## config.mk

```make
export PLATFORM = ihp-sg13g2
export DESIGN_NAME = multicycle_control
export DESIGN_NICKNAME = d
export VERILOG_FILES = /design/src/rtl/multicycle_control.sv
export SDC_FILE = /design/constraint.sdc
export NUM_CORES = 1
export LEC_CHECK = 0
export BUFFER_PORTS_ARGS = -buffer_cell sg13g2_buf_2
export CAP_MARGIN = 5
export CORE_AREA = 20 20 83 86
export CTS_CLUSTER_SIZE = 7
export DETAILED_ROUTE_END_ITERATION = 7
export DIE_AREA = 0 0 103 106
export GPL_ROUTABILITY_DRIVEN = 1
export GPL_TIMING_DRIVEN = 0
export PLACE_DENSITY = 0.86
export SETUP_SLACK_MARGIN = 0.15
export SLEW_MARGIN = 20
export SYNTH_ARGS = -nofsm -noshare
export SYNTH_HDL_FRONTEND = slang
export SYNTH_SLANG_ARGS = --single-unit
```

## constraint.sdc

```tcl
create_clock -name clock -period 1.9 [get_ports clock]
set_input_delay 0.285 -clock clock [delete_from_list [all_inputs] [get_ports clock]]
set_output_delay 0.285 -clock clock [all_outputs]
set_load 0.03 [all_outputs]
```

## src/rtl/multicycle_control.sv

```systemverilog
// Control unit for the non-pipelined processor: combinational instruction decode
// plus a two-state sequencer that stalls the PC while the multdiv unit works.
module multicycle_control #(
    parameter int DATA_WIDTH = 32,
    parameter int REG_ADDR_W = 5,
    parameter int STATUS_REG = 30,
    parameter int RA_REG     = 31,
    parameter int MD_TIMEOUT = 64
) (
    input  logic                  clock,
    input  logic                  reset,
    input  logic [31:0]           insn,
    input  logic                  alu_overflow,
    input  logic                  alu_neq,
    input  logic                  alu_lt,
    input  logic                  md_ready,
    input  logic                  md_exception,
    output logic                  rwe,
    output logic [REG_ADDR_W-1:0] wb_reg,
    output logic                  rdst,
    output logic                  alu_in_b,
    output logic [4:0]            alu_op,
    output logic                  dmwe,
    output logic [1:0]            rwd_sel,
    output logic                  br,
    output logic                  jp,
    output logic                  jr,
    output logic                  set_status,
    output logic [DATA_WIDTH-1:0] status_value,
    output logic                  ctrl_mult,
    output logic                  ctrl_div,
    output logic                  pc_stall
);
    localparam int CNT_W = (MD_TIMEOUT > 1) ? $clog2(MD_TIMEOUT) : 1;
    localparam logic [CNT_W-1:0] CNT_MAX = CNT_W'(MD_TIMEOUT - 1);

    localparam logic [4:0] OP_R    = 5'b00000;
    localparam logic [4:0] OP_J    = 5'b00001;
    localparam logic [4:0] OP_BNE  = 5'b00010;
    localparam logic [4:0] OP_JAL  = 5'b00011;
    localparam logic [4:0] OP_JR   = 5'b00100;
    localparam logic [4:0] OP_ADDI = 5'b00101;
    localparam logic [4:0] OP_BLT  = 5'b00110;
    localparam logic [4:0] OP_SW   = 5'b00111;
    localparam logic [4:0] OP_LW   = 5'b01000;
    localparam logic [4:0] FN_ADD  = 5'b00000;
    localparam logic [4:0] FN_SUB  = 5'b00001;
    localparam logic [4:0] FN_MUL  = 5'b00110;
    localparam logic [4:0] FN_DIV  = 5'b00111;

    typedef enum logic {RUN, MD_WAIT} state_t;

    state_t                state, state_next;
    logic [CNT_W-1:0]      count, count_next;
    logic [4:0]            opcode, fn;
    logic [REG_ADDR_W-1:0] rd;
    logic                  is_md;
    logic [2:0]            code;
    logic                  unused_bits;

    assign opcode      = insn[31:27];
    assign fn          = insn[6:2];
    assign rd          = REG_ADDR_W'(insn[26:22]);
    assign is_md       = (opcode == OP_R) && (fn == FN_MUL || fn == FN_DIV);
    assign unused_bits = ^{insn[21:7], insn[1:0]};

    always_ff @(posedge clock) begin
        if (reset) begin
            state <= RUN;
            count <= '0;
        end else begin
            state <= state_next;
            count <= count_next;
        end
    end

    always_comb begin
        state_next   = state;
        count_next   = count;
        rwe          = 1'b0;
        wb_reg       = rd;
        rdst         = 1'b0;
        alu_in_b     = 1'b0;
        alu_op       = (opcode == OP_R) ? fn :
                       ((opcode == OP_BNE || opcode == OP_BLT) ? 5'b00001 : 5'b00000);
        dmwe         = 1'b0;
        rwd_sel      = 2'd0;
        br           = 1'b0;
        jp           = 1'b0;
        jr           = 1'b0;
        set_status   = 1'b0;
        status_value = '0;
        ctrl_mult    = 1'b0;
        ctrl_div     = 1'b0;
        pc_stall     = 1'b0;
        code         = 3'd0;
        if (!reset) begin
            unique case (state)
                RUN: begin
                    if (is_md) begin
                        ctrl_mult  = (fn == FN_MUL);
                        ctrl_div   = (fn == FN_DIV);
                        pc_stall   = 1'b1;
                        count_next = '0;
                        state_next = MD_WAIT;
                    end else begin
                        case (opcode)
                            OP_R: begin
                                rwe = (rd != '0);
                                if (alu_overflow && fn == FN_ADD) code = 3'd1;
                                if (alu_overflow && fn == FN_SUB) code = 3'd3;
                            end
                            OP_ADDI: begin
                                alu_in_b = 1'b1;
                                rwe      = (rd != '0);
                                if (alu_overflow) code = 3'd2;
                            end
                            OP_SW: begin
                                alu_in_b = 1'b1;
                                rdst     = 1'b1;
                                dmwe     = 1'b1;
                            end
                            OP_LW: begin
                                alu_in_b = 1'b1;
                                rwe      = (rd != '0);
                                rwd_sel  = 2'd1;
                            end
                            OP_J: jp = 1'b1;
                            OP_JAL: begin
                                jp      = 1'b1;
                                wb_reg  = REG_ADDR_W'(RA_REG);
                                rwe     = (RA_REG != 0);
                                rwd_sel = 2'd2;
                            end
                            OP_JR: begin
                                rdst = 1'b1;
                                jr   = 1'b1;
                            end
                            OP_BNE: begin
                                rdst = 1'b1;
                                br   = alu_neq;
                            end
                            OP_BLT: begin
                                rdst = 1'b1;
                                br   = alu_lt;
                            end
                            default: ;
                        endcase
                    end
                end
                MD_WAIT: begin
                    // A real result beats the timeout when both land on the same cycle.
                    if (md_ready || count == CNT_MAX) begin
                        state_next = RUN;
                        if (md_ready && !md_exception) begin
                            rwe     = (rd != '0);
                            rwd_sel = 2'd3;
                        end else begin
                            code = (fn == FN_DIV) ? 3'd5 : 3'd4;
                        end
                    end else begin
                        pc_stall   = 1'b1;
                        count_next = count + CNT_W'(1);
                    end
                end
                default: state_next = RUN;
            endcase
            if (code != 3'd0) begin
                set_status   = 1'b1;
                rwe          = 1'b1;
                wb_reg       = REG_ADDR_W'(STATUS_REG);
                rwd_sel      = 2'd0;
                status_value = DATA_WIDTH'(code);
            end
        end
    end
endmodule

```

==> reports/metrics.yaml <==
status: "finished clean"
initial_core_util_pct: 44.4
wire_per_inst_um: 19.9
clk_latency_ns: 0.15
viasPerCell: 4.71
finClkSkew_ns: 0.00597
drc: 0
num_vias: 1141
drv_slew: 0
hpwl_mm: 4.28
path_clk_slew_ns: 0.05
die_h_um: 106
finalInstanceArea_um2: 2420
critPathArrivalTime_ns: 1.33
cts_buffers: 3
root_buffer: "buf_2"
cellLeakagePower_nw: 95.6
routed_wl_mm: 4.83
gp_congestion: 0.600
grt_usage_pct: 6.20
postSynthCellCount: 153
io_buffer_count: 46
critPathRequiredTime_ns: 1.62
ys_types: 34
busiest_layer: "Metal2"
cp_max_fo: 8
ctsLongestPathBuffers: 2
cts_hold_buf: 0
gr-usage-metal4_pct: 0
finalSetupTns_ns: 0
synth_warnings: 1
period_minus_slack_ns: 1.62
core_um2: 3770
drt_iter0_markers: 50
grt_max_degree: 9
fin_cells: 242
area_growth_syn_to_layout_pct: 44.3
max_freq_mhz: 618
drv_fanout: 0
grt_overflow_total: 0
num_io_pins: 94
hp-class: "flop to flop"
fp.dieW_um: 103
grt_pass1_wl_mm: 7.55
grt_setup_unrepaired: "no"
r2r_end: "count[4]$_SDFFE_PP0P_"
slew_headroom_pct: 85.9
grt_pass1_vias: 1201
worstSetupPathType: "flop to output port"
ff2ff_setup_slack_ns: 0.58
cts_tree: "built"
ant_nets: 0
yosysSeqAreaShare_pct: 20.5
tightest_slew_ns: 0.353
syn_area_um2: 1670
setup_viol: 0
cts.sinks: 7
min_path_cells: 1
cp-start-kind: "flop"
min_from: "count[3]$_SDFFE_PP0P_"
firstDrtPassIters: 4
p_per_area_nw_per_um2: 161
fill_cells: 215
antenna_found_initial: 0
ys_ff_latch: 7
synth_area_per_cell_um2: 10.9
cap_violations: 0
cp-end-kind: "output port"
regArea_um2: 343
nWellTaps: 0
dpl_cell_area_um2: 2370
reg2reg_depth: 5
diodes: 0
r2r_start: "count[0]$_SDFFE_PP0P_"
period_share_pct: 85.1
use_metal2_pct: 13.7
drive_above_1_share_pct: 25.2
place_inst: 237
min_to: "count[3]$_SDFFE_PP0P_"
fp.dieArea_um2: 10900
use_metal3_pct: 11.4
irDropWorstVdd_mv: 1.64
nets: 282
finalHoldViolCount: 0
rows: 16
multiInputGateArea_um2: 1020
synth_flop_cell: "dfrbpq_1"
htree_levels: 1
[repair_timing]
action / 4_1_cts / 5_1_grt
endpoints found under the setup margin: 0 / 6
resized for setup: 0 / 1
setup buffers: 0 / 1
[per-stage QoR]
step	setup WS, ns	power, mW	util [%]	hold slack (ns)
2_1_floorplan	0.323	0.286	-	0.269
3_5_place_dp	0.295	0.321	62.7	0.299
5_1_grt	0.176	0.408	64.0	0.319
4_1_cts	0.189	0.384	63.6	0.311
6_report	0.283	0.388	64.0	0.306
3_3_place_gp	0.403	0.318	62.0	0.287
[cell type report]
cell class              count  share of cell area [%]
clock buffers               3                    1.13
repair buffers             51                    18.8
clock inverters             1                   0.225
multi-input cells         105                    42.2
flip-flops and latches      7                    14.2
tie cells                  36                    10.8
inverters                   5                    1.65
plain buffers              34                    11.0
[cells in the mapped netlist (3+ instances only)]
library cell | number | area share [%]
buf_1 | 32 | 14
nand3b_1 | 3 | 2.3
nand2_1 | 9 | 3.9
nand4_1 | 5 | 3.3
dfrbpq_1 | 7 | 20
nand2b_1 | 8 | 4.3
inv_1 | 4 | 1.3
and2_1 | 8 | 4.3
nor2_1 | 13 | 5.6
nor3_1 | 6 | 3.3
nor2b_1 | 3 | 1.6
nand3_1 | 6 | 3.3
o21ai_1 | 14 | 7.6
a21oi_1 | 9 | 4.9
[critical path: stages (launching register included)]
cell	delay [ns]
dfrbpq_1	0.19
buf_8	0.08
buf_1	0.16
or2_1	0.12
buf_1	0.13
nor3_2	0.08
a221oi_1	0.13
buf_2	0.13
nand2b_1	0.06
buf_2	0.11
[cells by family (layout without fill, tap and decap cells)]
logic type / Yosys count / in the layout / share of synthesized area, %
compound gates: 28 / 28 / 16.4
buf+inv: 39 / 94 / 18.2
flops: 7 / 7 / 20.5
mux: 1 / 1 / 1.08
other cells: 2 / 36 / 0.867
simple gates: 76 / 76 / 43.0
[worst max path at each step]
stage	end	slack, ns	from	cells after the start
after global placement	wb_reg[3]	0.40	insn[29]	7
after floorplan	rwe	0.32	count[0]$_SDFFE_PP0P_	5
after detailed placement	wb_reg[4]	0.29	insn[28]	8
final	wb_reg[3]	0.28	state$_DFF_P_	9
after global routing	wb_reg[2]	0.18	state$_DFF_P_	9
after CTS	wb_reg[3]	0.19	state$_DFF_P_	8
[layout by cell type, fill, tap and decap left out]
cell type and instances:
o21ai_1 14, and4_1 2, buf_2 51, a22oi_1 1, nand3_1 6, nand4_1 5
dfrbpq_1 7, inv_8 1, nor4_1 2, or2_2 1, inv_1 5, nand2b_2 1
nand3b_1 3, or2_1 2, nor2_1 13, a21oi_1 9, or4_1 1, and2_2 1
nand2_1 9, and4_2 1, buf_8 1, a221oi_1 2, nor3_1 5, tiehi 7
nor2_2 2, nor3_2 2, and2_1 8, mux2_1 1, buf_1 36, nor2b_1 3
tielo 29, nand2b_1 8, and3_1 1, a21o_1 2
[power breakdown]
part	total, mW	internal [mW]	switching (mW)
Combinational	0.125	0.0406	0.0848
Sequential	0.199	0.199	0.0000302
Clock	0.0639	0.0327	0.0312
Total	0.388	0.272	0.116
[state kept, by name (all words and copies together), names as in the netlist]
signal  cells
state       1
count       6
[routing by layer]
metal   wire (um)  share of wire, %
Metal3       2560                53
Metal5          0                 0
Metal2       2240                46
Metal4         29              0.60
No activity file was read; power rests on OpenSTA's default activity.
